### src/rtl/uart_tx_arbiter_if.sv
// uart_tx_arbiter_if: packet-source lanes plus UART core handshake shared through uart_tx_arbiter
interface uart_tx_arbiter_if #(
    parameter int NUM_REQ = 2
);
    logic [NUM_REQ-1:0]   req_valid;
    logic [8*NUM_REQ-1:0] req_byte;
    logic [NUM_REQ-1:0]   req_last;
    logic [NUM_REQ-1:0]   req_ready;
    logic [NUM_REQ-1:0]   grant;
    logic                 transmit;
    logic [7:0]           tx_byte;
    logic                 is_transmitting;
    logic                 timeout_err;

    modport master (
        output req_valid, req_byte, req_last, is_transmitting,
        input  req_ready, grant, transmit, tx_byte, timeout_err
    );

    modport slave (
        input  req_valid, req_byte, req_last, is_transmitting,
        output req_ready, grant, transmit, tx_byte, timeout_err
    );
endinterface

### src/rtl/uart_tx_arbiter.sv
// uart_tx_arbiter: packet-granular round-robin sharing of one UART transmitter; stall timeout enabled by UART_ARB_TIMEOUT_EN
module uart_tx_arbiter #(
    parameter int NUM_REQ = 2
`ifdef UART_ARB_TIMEOUT_EN
    ,
    parameter int TIMEOUT_CYCLES = 255
`endif
) (
    input logic              clk,
    input logic              rst,
    uart_tx_arbiter_if.slave bus
);
    localparam int PW = (NUM_REQ > 2) ? 2 : 1;

    typedef enum logic [1:0] {IDLE, OWNED, WAIT_START, WAIT_DONE} state_t;

    state_t             state, state_n;
    logic [PW-1:0]      rr_ptr, rr_n, owner, owner_n, pick;
    logic [NUM_REQ-1:0] grant, grant_n, ready, ready_n;
    logic               last_flag, last_n, transmit, transmit_n;
    logic [7:0]         tx_byte, tx_n;

    function automatic logic [PW-1:0] lane_after(input logic [PW-1:0] base, input int step);
        int j;
        j = int'(base) + step;
        return PW'(j >= NUM_REQ ? j - NUM_REQ : j);
    endfunction

    // Round-robin pick: scan from the farthest candidate back so the nearest lane after rr_ptr wins
    always_comb begin
        pick = rr_ptr;
        for (int i = NUM_REQ; i >= 1; i--)
            if (bus.req_valid[lane_after(rr_ptr, i)]) pick = lane_after(rr_ptr, i);
    end

`ifdef UART_ARB_TIMEOUT_EN
    logic [7:0] timer, timer_n;
    logic       timeout_err, timeout_n, timed, hit;
`endif

    // Next-state and next-output decode; the owner keeps the transmitter until its last byte drains
    always_comb begin
        state_n    = state;
        rr_n       = rr_ptr;
        owner_n    = owner;
        grant_n    = grant;
        ready_n    = '0;
        transmit_n = 1'b0;
        tx_n       = tx_byte;
        last_n     = last_flag;
        case (state)
            IDLE: if (|bus.req_valid) begin
                owner_n = pick;
                grant_n = NUM_REQ'(1) << pick;
                state_n = OWNED;
            end
            OWNED: if (bus.req_valid[owner] && !bus.is_transmitting) begin
                transmit_n = 1'b1;
                tx_n       = bus.req_byte[8*owner +: 8];
                ready_n    = NUM_REQ'(1) << owner;
                last_n     = bus.req_last[owner];
                state_n    = WAIT_START;
            end
            WAIT_START: if (bus.is_transmitting) state_n = WAIT_DONE;
            WAIT_DONE: if (!bus.is_transmitting) begin
                if (last_flag) begin
                    grant_n = '0;
                    rr_n    = owner;
                    state_n = IDLE;
                end else begin
                    state_n = OWNED;
                end
            end
            default: state_n = IDLE;
        endcase
`ifdef UART_ARB_TIMEOUT_EN
        timed     = (state_n == state) && (state == OWNED || state == WAIT_START);
        hit       = timed && (timer == 8'(TIMEOUT_CYCLES - 1));
        timer_n   = (timed && !hit) ? timer + 8'd1 : 8'd0;
        timeout_n = hit;
        if (hit) begin
            grant_n = '0;
            rr_n    = owner;
            state_n = IDLE;
        end
`endif
    end

    // Arbiter state and registered outputs
    always_ff @(posedge clk or posedge rst) begin
        if (rst) begin
            state     <= IDLE;
            rr_ptr    <= PW'(NUM_REQ - 1);
            owner     <= '0;
            grant     <= '0;
            ready     <= '0;
            transmit  <= 1'b0;
            tx_byte   <= 8'h00;
            last_flag <= 1'b0;
        end else begin
            state     <= state_n;
            rr_ptr    <= rr_n;
            owner     <= owner_n;
            grant     <= grant_n;
            ready     <= ready_n;
            transmit  <= transmit_n;
            tx_byte   <= tx_n;
            last_flag <= last_n;
        end
    end

`ifdef UART_ARB_TIMEOUT_EN
    // Stall timer restarts on every state change; the error pulse marks a revoked grant
    always_ff @(posedge clk or posedge rst) begin
        if (rst) begin
            timer       <= 8'd0;
            timeout_err <= 1'b0;
        end else begin
            timer       <= timer_n;
            timeout_err <= timeout_n;
        end
    end

    assign bus.timeout_err = timeout_err;
`else
    assign bus.timeout_err = 1'b0;
`endif

    assign bus.grant     = grant;
    assign bus.req_ready = ready;
    assign bus.transmit  = transmit;
    assign bus.tx_byte   = tx_byte;
endmodule

### src/flat_wrapper.sv
// flat-port wrapper written by rule: the top's interface ports become plain ports
module uart_tx_arbiter_flat 
#(
    parameter int NUM_REQ = 2

)
  (clk, rst, bus_req_valid, bus_req_byte, bus_req_last, bus_is_transmitting, bus_req_ready, bus_grant, bus_transmit, bus_tx_byte, bus_timeout_err);
  uart_tx_arbiter_if #(.NUM_REQ(NUM_REQ)) bus_i ();
  input logic clk;
  input logic rst;
  input wire logic [$bits(bus_i.req_valid)-1:0] bus_req_valid;
  input wire logic [$bits(bus_i.req_byte)-1:0] bus_req_byte;
  input wire logic [$bits(bus_i.req_last)-1:0] bus_req_last;
  input wire logic [$bits(bus_i.is_transmitting)-1:0] bus_is_transmitting;
  output wire logic [$bits(bus_i.req_ready)-1:0] bus_req_ready;
  output wire logic [$bits(bus_i.grant)-1:0] bus_grant;
  output wire logic [$bits(bus_i.transmit)-1:0] bus_transmit;
  output wire logic [$bits(bus_i.tx_byte)-1:0] bus_tx_byte;
  output wire logic [$bits(bus_i.timeout_err)-1:0] bus_timeout_err;
  assign bus_i.req_valid = bus_req_valid;
  assign bus_i.req_byte = bus_req_byte;
  assign bus_i.req_last = bus_req_last;
  assign bus_i.is_transmitting = bus_is_transmitting;
  assign bus_req_ready = bus_i.req_ready;
  assign bus_grant = bus_i.grant;
  assign bus_transmit = bus_i.transmit;
  assign bus_tx_byte = bus_i.tx_byte;
  assign bus_timeout_err = bus_i.timeout_err;
  uart_tx_arbiter #(.NUM_REQ(NUM_REQ)) u_core (.clk(clk), .rst(rst), .bus(bus_i));
endmodule
### config.mk
export PLATFORM = asap7
export DESIGN_NAME = uart_tx_arbiter_flat
export DESIGN_NICKNAME = d
export VERILOG_FILES = /design/src/rtl/uart_tx_arbiter_if.sv /design/src/rtl/uart_tx_arbiter.sv /design/src/flat_wrapper.sv
export SDC_FILE = /design/constraint.sdc
export NUM_CORES = 1
export LEC_CHECK = 0
export ABC_AREA = 0
export CORE_MARGIN = 1.2
export CORE_UTILIZATION = 40
export CORNER = TC
export DETAILED_ROUTE_END_ITERATION = 10
export DONT_BUFFER_PORTS = 1
export PLACE_DENSITY = 0.54
export SYNTH_ARGS = -nofsm -noshare
export SYNTH_HDL_FRONTEND = slang
export SYNTH_SLANG_ARGS = --single-unit
### constraint.sdc
# times in ps, capacitances in fF
create_clock -name clk -period 520 [get_ports clk]
set_input_delay 52 -clock clk [delete_from_list [all_inputs] [get_ports clk]]
set_output_delay 52 -clock clk [all_outputs]
set_load 1 [all_outputs]
* Word-level counts from Yosys, hierarchy flattened *
Cells that the tools add are included.

storage, ports and cells
  bits in registers = 18
  output and inout bits = 14

operators by class
  add/sub/neg operators = 4
  magnitude comparators = 5
  eq/ne operators = 8
  shifts and indexed selects = 3
  multiplexer cells = 26
  bitwise gates (word level) = 1
  reductions and logical operators = 10

operators by type and width
  cell                 number
  $mux 2               9
  $shiftx 16x5->8      1
  $mux 1               15
  $pmux 2 s4           1
  $reduce_and 4->1     2
  $lt 1x2->1 const B   3
  $ne 2x1->1 const B   3
  $eq 2x2->1 const B   2
  $ne 2x2->1 const B   2
  $pmux 2 s2           1
  $reduce_and 2->1     2
  $shl 1x1->2 const A  2
  $add 1x2->3 const B  1
  $ge 3x2->1 const B   1
  $reduce_and 3->1     1
  $add 1x1->2 const B  1
  $eq 2x1->1 const B   1
  $ge 2x2->1 const B   1
  $logic_not 2->1      1
  $reduce_bool 2->1    1
  $reduce_or 2->1      1
  $sub 1x1->1 const B  2
  $logic_and 1x1->1    1
  $logic_not 1->1      1
  $not 1->1            1

* Depth between registers and ports, before layout *
Gate-level depths: netlist of run 1.

  word-level depth = 10
  depth in mapped cells = 6
  gate-level depth less buffers = 4

* Least setup slack after synthesis of run 1 *
OpenSTA, ideal clock, no wires.

  kind = register to register
  from = reg u_core.owner
  to = reg u_core.tx_byte[0], in the netlist u_core.bus.tx_byte[0]
  setup time = 18.8 ps
  data arrival time = 194.5 ps
  required time = 501.2 ps
  slack = 306.8 ps
  stages on the path, launching flop included = 7
  path buffers = 2
  clock period less this slack = 213.2 ps
  cell sequence = DFFASRHQNx1 AND2x4 AO21x1 BUFx6f NAND2x2 BUFx6f OA21x2

between the ends
  cells in the longest elaborated chain, start to end = 4

RTL lines
  item                                                     RTL line                text
  start: declaration                                       uart_tx_arbiter.sv:18   logic [PW-1:0] rr_ptr, rr_n, owner, owner_n, pick;
  start signal: assignment                                 uart_tx_arbiter.sv:103  owner <= owner_n;
  branches (longest 4 deep; another with $shiftx 16x5->8)  -
  end signal: assignment                                   uart_tx_arbiter.sv:107  tx_byte <= tx_n;
  end: declaration                                         uart_tx_arbiter.sv:21   logic [7:0] tx_byte, tx_n;

Several ways; the timed one is not identified. The select of a mux whose other input is x is not followed.
A chain may end at the register's enable or synchronous reset.

* Worst setup path after layout of run 1 *
  from = reg u_core.owner
  to = reg u_core.state[0]

between the ends
  cells in the longest elaborated chain, start to end = 5

RTL lines
  item                                        RTL line                text
  $mux 1 (not written as such) (2 in series)  uart_tx_arbiter.sv:57   OWNED: if (bus.req_valid[owner] && !bus.is_transmitting) begin
  $logic_and 1x1->1                           uart_tx_arbiter.sv:57
  $ne 2x1->1 (no line)                        -
  $reduce_and 4->1 (no line)                  -
  end signal: assignment                      uart_tx_arbiter.sv:101  state <= state_n;
  end: declaration                            uart_tx_arbiter.sv:17   state_t state, state_n;

Every way passes these cells. The select of a mux whose other input is x is not followed.

==> impl_metrics.ini, run 1 <==
[global_routing]
overflow = 0
grt_usage = 0.05050
grt_max_degree = 19
grt_pass1_wl_um = 432
busiest_layer = M2
grtUsagem3 = 0.08407
grt_pass1_vias = 889
m4_usage = 0.02460
m2_usage = 0.1080

[cells_and_area]
finalNetCount = 147
drive_gt1_frac = 0.2683
antennaDiodeCount = 0
stdcell_count = 165
final_area_sq_um = 16.01
syn_to_final_growth_pct = 13.67

[placed_design]
dpl_worst_slack_ps = 192.0
port_buffers = 0
placed_area_sq_um = 15.47
place.gp.congestion = 0.4679
dp_hpwl_um = 211.9
dp_cells = 159

[synth]
avgSynthCellArea_sq_um = 0.1329
post-synth-top-area-cell = DFFASRHQNx1
ys_seq_area_frac = 0.4845
ys_top_cells_by_area = DFFASRHQNx1 48%, AO21x1 12%, OA21x2 7.2%
synth.distinct_cells = 21
ys_ff_latch = 18
syn-cell-area_sq_um = 14.08
yosysTopAreaCellShare = 0.4845
synthCells = 106
ys_warn_count = 1

[floorplan]
ioPinCount = 37
rows = 21
die_y_um = 8.333
placeableCoreArea_sq_um = 33.37
start_util = 0.4220
die_w_um = 8.333
die-area_sq_um = 69.44

[clock_tree]
cts_inserted_buffers = 3
hold_buffers = 2
clockBufferDepth = 2
cts_sinks = 18
insertion_delay_ps = 45
clockRootBuffer = BUFx2
clk_pin_slew_ps = 31
cts_setup_buffers = 0
htreeDepth = 1
cts_tree = done
cts_resized = 0

[sta]
setup_viol = 0
finalHoldViolations = 0
slew_viol_final = 0
finalCritPeriodShare = 0.6207
finalCriticalPeriod_ps = 322.8
finalSetupTns_ps = 0
maxSlewHeadroom = 0.5152
rsz0062_at_grt = no
timing.final.ws_setup_ps = 197.2
tightest_slew_ps = 155.1
clock.fmax_mhz = 3098
fin_skew_ps = 3.602

[drt]
drc = 0
wl_um = 269
routed_via_density = 5.297
firstDrtPassIters = 3
drtIter0Drc = 16
vias = 874
antenna_left = 0
wl_per_cell_um = 1.630

[critical_path]
cp_slowest_stage_delay_ps = 100
crit_chain = INVx1 > AO21x1 > NAND2x2 > AND4x2
crit_path_top_delay_cell = DFFASRHQNx1
required_ps = 551
r2r-start = u_core.owner
crit_family = flip-flops
cp_max_fo = 13
cp.arrival_ps = 354
critPathLaunch = u_core.owner
crit_buf_inv = 1
end_kind = flop
setup.worst_path.start_class = flop
rrSetupSlack_ps = 197
crit_type = reg -> reg

[power_and_ir_drop]
power_per_cell_area_nw_per_um2 = 11980
leakage_nw = 9.414
ir_worst_vdd_uv = 5135

[worst_hold_path]
hold_start = bus_is_transmitting
hp-class = in -> reg

[status]
outcome = finished clean

[run]
maxCapViolCount = 0
-- layout by cell type, fill, tap and decap left out, types with 3 or more instances in the layout --
cell type,netlist,layout
AND2x2,11,11
AND3x1,3,3
AO21x1,20,20
BUFx2,4,5
DFFASRHQNx1,18,18
INVx1,19,19
NAND2x1,3,3
OA21x2,10,10
OR3x1,3,3
TIEHIx1,1,18
-- state kept, by name, summed over array words and instances, names as in the netlist --
signal,count
u_core.bus.tx_byte,8
u_core.bus.transmit,1
u_core.bus.grant,2
u_core.state,2
u_core.owner,1
u_core.bus.req_ready,2
u_core.rr_ptr,1
u_core.last_flag,1
-- routing by layer --
layer	part of all wire	wire (um)
M7	0	0
M6	0	0
M5	0.12	32
M4	0.086	23
M3	0.41	109
M2	0.38	103
-- stage by stage --
stage,power (mW),hold slack (ps),utilization
3_3_place_gp,0.1691,56.12,0.4635
3_5_place_dp,0.1696,55.39,0.4635
6_report,0.1919,7.456,0.4797
4_1_cts,0.1948,6.154,0.4797
5_1_grt,0.2017,4.576,0.4797
2_1_floorplan,0.1671,54.34,-
-- area by class of cell --
cell class | count | area (sq um)
tap | 42 | 1.225
timing repair buffer | 2 | 0.1458
multi-input combinational | 61 | 5.759
fill | 178 | 17.36
tie | 19 | 0.8311
sequential | 18 | 6.823
clock buffer | 4 | 0.3937
inverter | 19 | 0.8311
-- worst paths after layout --
check,endpoint,cells past startpoint
hold / removal,u_core.state[1],2
setup / recovery,u_core.state[0],4
min in group asynchronous,u_core.bus.tx_byte[3],1
max in group asynchronous,u_core.rr_ptr,1
hold reg to reg,u_core.state[1],1
setup reg to reg,u_core.state[0],4
-- worst reg2reg max path, stage by stage, from the launching register on --
cell and delay (ps):
DFFASRHQNx1 100, INVx1 59, AO21x1 61, NAND2x2 46, AND4x2 43
-- report_power, final --
group,switching (mW),leakage (nW),total [mW],internal [mW]
registers,0.0123,3.19,0.0785,0.0662
clock network,0.0127,0.443,0.0251,0.0124
logic,0.0416,5.78,0.0883,0.0468
-- synth_stat cells --
cell type    instances
AO21x1              20
AND3x1               3
OR2x2                1
AND2x2              11
BUFx2                4
OR3x1                3
BUFx6f               2
OA211x2              1
TIELOx1              1
TIEHIx1              1
AND2x4               1
OAI21x1              2
DFFASRHQNx1         18
AND4x2               1
AO21x2               1
OA21x2              10
NOR2x1               2
NAND2x2              1
INVx1               19
NAND2x1              3
AOI21x1              1
-- cells by family (layout without fill, tap and decap cells) --
kind of cell	count (synthesis)	count (layout)	synth area share
other	2	19	0.006211
buffers and inverters	25	25	0.1004
flip-flops	18	18	0.4845
AND/OR/NAND/NOR	26	26	0.1718
AO/OA/AOI/OAI	35	35	0.2371
Power figures use the tool's default switching activity.
==> run 2, diff against run 1 <==
clock period = 340 ps   (was 520 ps; I/O delays follow)
==> run 2 against run 1 <==
Against the previous run:
- critical path depth unchanged
- register-to-register slack worse by 150 ps
- total power up 55%
- largest cell class unchanged
- critical endpoint unchanged
- largest power group unchanged
- final cell count up 2.4%
- first-iteration DRC count up 110%
==> impl_metrics.ini, run 2 (same netlist as run 1, synthesis figures left out) <==
[sta]
finalCritPeriodShare = 0.8502
tightest_slew_ps = 151.5
rsz0062_at_grt = no
maxSlewHeadroom = 0.5266
finalSetupTns_ps = 0
finalCriticalPeriod_ps = 289.1
setup_viol = 0
slew_viol_final = 0
fin_skew_ps = 3.216
clock.fmax_mhz = 3460
finalHoldViolations = 0
holdWs_ps = 1.479

[floorplan]
die-area_sq_um = 69.44
die_y_um = 8.333
placeableCoreArea_sq_um = 33.37
ioPinCount = 37
die_w_um = 8.333
rows = 21
start_util = 0.4220

[placed_design]
placed_area_sq_um = 15.56
dp_cells = 160
place.gp.congestion = 0.4613
port_buffers = 0
dp_hpwl_um = 205.4

[cells_and_area]
drive_gt1_frac = 0.2913
syn_to_final_growth_pct = 15.84
regArea_sq_um = 6.823
largest-register = u_core.bus.tx_byte
mostFrequentLayoutCells = 20 x AO21x1, 19 x INVx1, 18 x DFFASRHQNx1, 18 x TIEHIx1, 11 x AND2x2
multiInputGateArea_sq_um = 5.759
final_area_sq_um = 16.32
largest_reg_flops = 8
final_common_cell = AO21x1
antennaDiodeCount = 0
stdcell_count = 169
finalNetCount = 151
fillers = 199

[drt]
drtIter0Drc = 33
wl_um = 262
drc = 0
wl_per_cell_um = 1.550
routed_via_density = 5.320
antenna_left = 0
vias = 899
route.m3.wl_um = 112
wl_m2_um = 86
firstDrtPassIters = 2
dr_wl_m4_um = 32

[global_routing]
grt_usage = 0.04862
overflow = 0
grt_max_degree = 19
grt_pass1_wl_um = 412
grt_pass1_vias = 910

[critical_path]
cp_slowest_stage_delay_ps = 99
required_ps = 371
crit_chain = AND2x4 > AO21x1 > NAND2x2 > AND4x2
cp_max_fo = 13
r2r-start = u_core.owner
end_kind = flop
cp.arrival_ps = 320
setup.worst_path.start_class = flop
r2r_end = u_core.state[0]
crit_path_top_delay_cell = DFFASRHQNx1
crit_type = reg -> reg
reg2reg_depth = 4
rrSetupSlack_ps = 51

[clock_tree]
hold_buffers = 4
clk_pin_slew_ps = 31
clockBufferDepth = 2
cts_tree = done
cts_sinks = 18
cts_inserted_buffers = 3
htreeDepth = 1
cts_resized = 0
clockRootBuffer = BUFx2
cts_setup_buffers = 0
insertion_delay_ps = 45

[power_and_ir_drop]
leakage_nw = 9.768
power_mw = 0.2968
power_per_cell_area_nw_per_um2 = 18190
ir_worst_vdd_uv = 8423

[run]
maxCapViolCount = 0

[worst_hold_path]
hp-class = in -> async

[status]
outcome = finished clean
-- run 2: per-layer routing --
metal	track usage	up-vias	part of all wire
M1	-	357	-
M2	0.08639	456	0.33
M3	0.09336	62	0.43
M4	0.02879	24	0.12
M5	0.03360	0	0.11
M6	0	0	0
M7	0	-	0
-- run 2: worst max-delay path by stage --
stage	startpoint	end	slack, ps	depth (start not counted)
global placement	u_core.owner	u_core.state[0]	56	4
finish	u_core.owner	u_core.state[0]	51	4
global route	u_core.owner	u_core.state[0]	37	4
CTS	u_core.owner	u_core.state[0]	50	4
detailed placement	u_core.owner	u_core.state[0]	52	4
floorplan	u_core.owner	u_core.bus.tx_byte[0]	127	6
-- run 2: critical path, delay by kind of cell, from the launching register on --
kind	cells	cell delay [ps]
flip-flops	1	99
AO/OA/AOI/OAI	1	46
AND/OR/NAND/NOR	3	126
-- run 2: power breakdown --
group,switching [mW],internal [mW]
Sequential,0.0189,0.101
Combinational,0.0641,0.0744
Clock,0.0191,0.0189
-- run 2: final cells by class --
type	count	area share
Sequential cell	18	0.4182
Multi-Input combinational cell	61	0.3530
Tap cell	42	0.07507
Inverter	19	0.05094
Tie cell	19	0.05094
Timing Repair Buffer	6	0.02770
Clock buffer	4	0.02413
-- run 2: per-stage QoR --
step                      setup slack, ps  utilization
after floorplan                     126.8            -
after global placement              56.06       0.4661
after detailed placement            52.07       0.4661
after CTS                           50.34       0.4867
after global routing                37.03       0.4889
final                               50.94       0.4889
==> run 3, diff against run 2 <==
clock period = 270 ps   (was 340 ps; I/O delays follow)
==> run 3 against run 2 <==
Against the previous run:
- total power rose by 31%
- combinational power rose by 39%
- fmax rose by 21%
- core utilization rose by 3.2 points
- sequential cell count did not move
- worst setup slack got worse by 19 ps
- register-to-register slack got worse by 19 ps
- routed wire length rose by 5.0%
- worst hold slack got worse by 0.18 ps
- critical path depth did not move
==> impl_metrics.ini, run 3 (same netlist as run 1, synthesis figures left out) <==
[status]
outcome = finished clean

[placed_design]
dpl_worst_slack_ps = 34.27
place.gp.congestion = 0.4597
placed_area_sq_um = 15.82
port_buffers = 0
dp_cells = 163
dp_hpwl_um = 209.3

[clock_tree]
cts_setup_buffers = 0
cts_tree = done
clockRootBuffer = BUFx2
clk_pin_slew_ps = 32
htreeDepth = 1
clockBufferDepth = 2
cts_resized = 0
insertion_delay_ps = 45
cts_inserted_buffers = 3
hold_buffers = 9
cts_sinks = 18

[sta]
slew_viol_final = 0
clock.fmax_mhz = 4197
timing.final.ws_setup_ps = 31.75
finalCritPeriodShare = 0.8824
holdWs_ps = 1.304
rsz0062_at_grt = no
tightest_slew_ps = 155.4
setup_viol = 0
maxSlewHeadroom = 0.5144
fin_skew_ps = 3.699
finalHoldViolations = 0
finalSetupTns_ps = 0
finalCriticalPeriod_ps = 238.3

[floorplan]
rows = 21
ioPinCount = 37
die_w_um = 8.333
start_util = 0.4220
placeableCoreArea_sq_um = 33.37
die-area_sq_um = 69.44
die_y_um = 8.333

[critical_path]
setup.worst_path.start_class = flop
r2r_end = u_core.state[0]
reg2reg_depth = 4
cp.arrival_ps = 271
cp_max_fo = 12
critPathLaunch = u_core.state[0]
critPathCapture = u_core.state[0]
r2r-start = u_core.state[0]
end_kind = flop
required_ps = 302
rrSetupSlack_ps = 32
crit_type = reg -> reg

[cells_and_area]
final_area_sq_um = 17.38
largest_reg_flops = 8
drive_gt1_frac = 0.3617
final_util = 0.5208
stdcell_count = 183
fillers = 201
syn_to_final_growth_pct = 23.40
mostFrequentLayoutCells = 20 x AO21x1, 19 x INVx1, 19 x BUFx2
antennaDiodeCount = 0
finalNetCount = 165
final_common_cell = AO21x1
largest-register = u_core.bus.tx_byte

[global_routing]
grt_max_degree = 19
grt_usage = 0.05124
grt_pass1_wl_um = 446
overflow = 0
grt_pass1_vias = 938

[drt]
route.m3.wl_um = 122
wl_m2_um = 95
wl_per_cell_um = 1.503
dr_wl_m4_um = 33
firstDrtPassIters = 2
antenna_left = 0
routed_via_density = 5.372
vias = 983
drtIter0Drc = 24
drc = 0
wl_um = 275

[power_and_ir_drop]
ir_worst_vdd_uv = 9624
power_per_cell_area_nw_per_um2 = 22290
leakage_nw = 10.88
power_mw = 0.3873

[worst_hold_path]
hp-class = in -> reg

[run]
maxCapViolCount = 0
## run 3: worst min path at each step
stage                     depth (start not counted)  slack, ps                start                      end
after global placement                            1         31     bus_req_valid[0]  u_core.bus.req_ready[0]
after CTS                                         2      0.007      bus_req_last[1]         u_core.last_flag
after detailed placement                          1         31     bus_req_valid[1]  u_core.bus.req_ready[1]
after global routing                              3        0.4  bus_is_transmitting          u_core.state[1]
final                                             3          1  bus_is_transmitting          u_core.state[1]
after floorplan                                   1         29     bus_req_valid[0]  u_core.bus.req_ready[0]
## run 3: final cells by class
cell class | instances | area, sq um | area share
Tap cell | 42 | 1.225 | 0.07047
Timing Repair Buffer | 20 | 1.516 | 0.08725
Inverter | 19 | 0.8311 | 0.04782
Multi-Input combinational cell | 61 | 5.759 | 0.3314
Clock buffer | 4 | 0.3937 | 0.02265
Sequential cell | 18 | 6.823 | 0.3926
Tie cell | 19 | 0.8311 | 0.04782
## run 3: power by group
part	internal, mW	switching, mW
combinational	0.104	0.0893
clock	0.0239	0.0247
sequential	0.128	0.0183
total	0.255	0.132
## run 3: critical path: stages, from the launching register on
cell,delay [ps]
DFFASRHQNx1,79
NOR2x1,25
AND2x2,40
NAND2x2,36
AND4x2,42
## run 3: per-layer routing
layer / share of wire / global-route usage / up-vias
M7: 0 / 0 / -
M6: 0 / 0 / 0
M5: 0.087 / 0.02614 / 0
M4: 0.12 / 0.02939 / 25
M3: 0.44 / 0.09382 / 61
M2: 0.35 / 0.1053 / 512
M1: - / - / 385
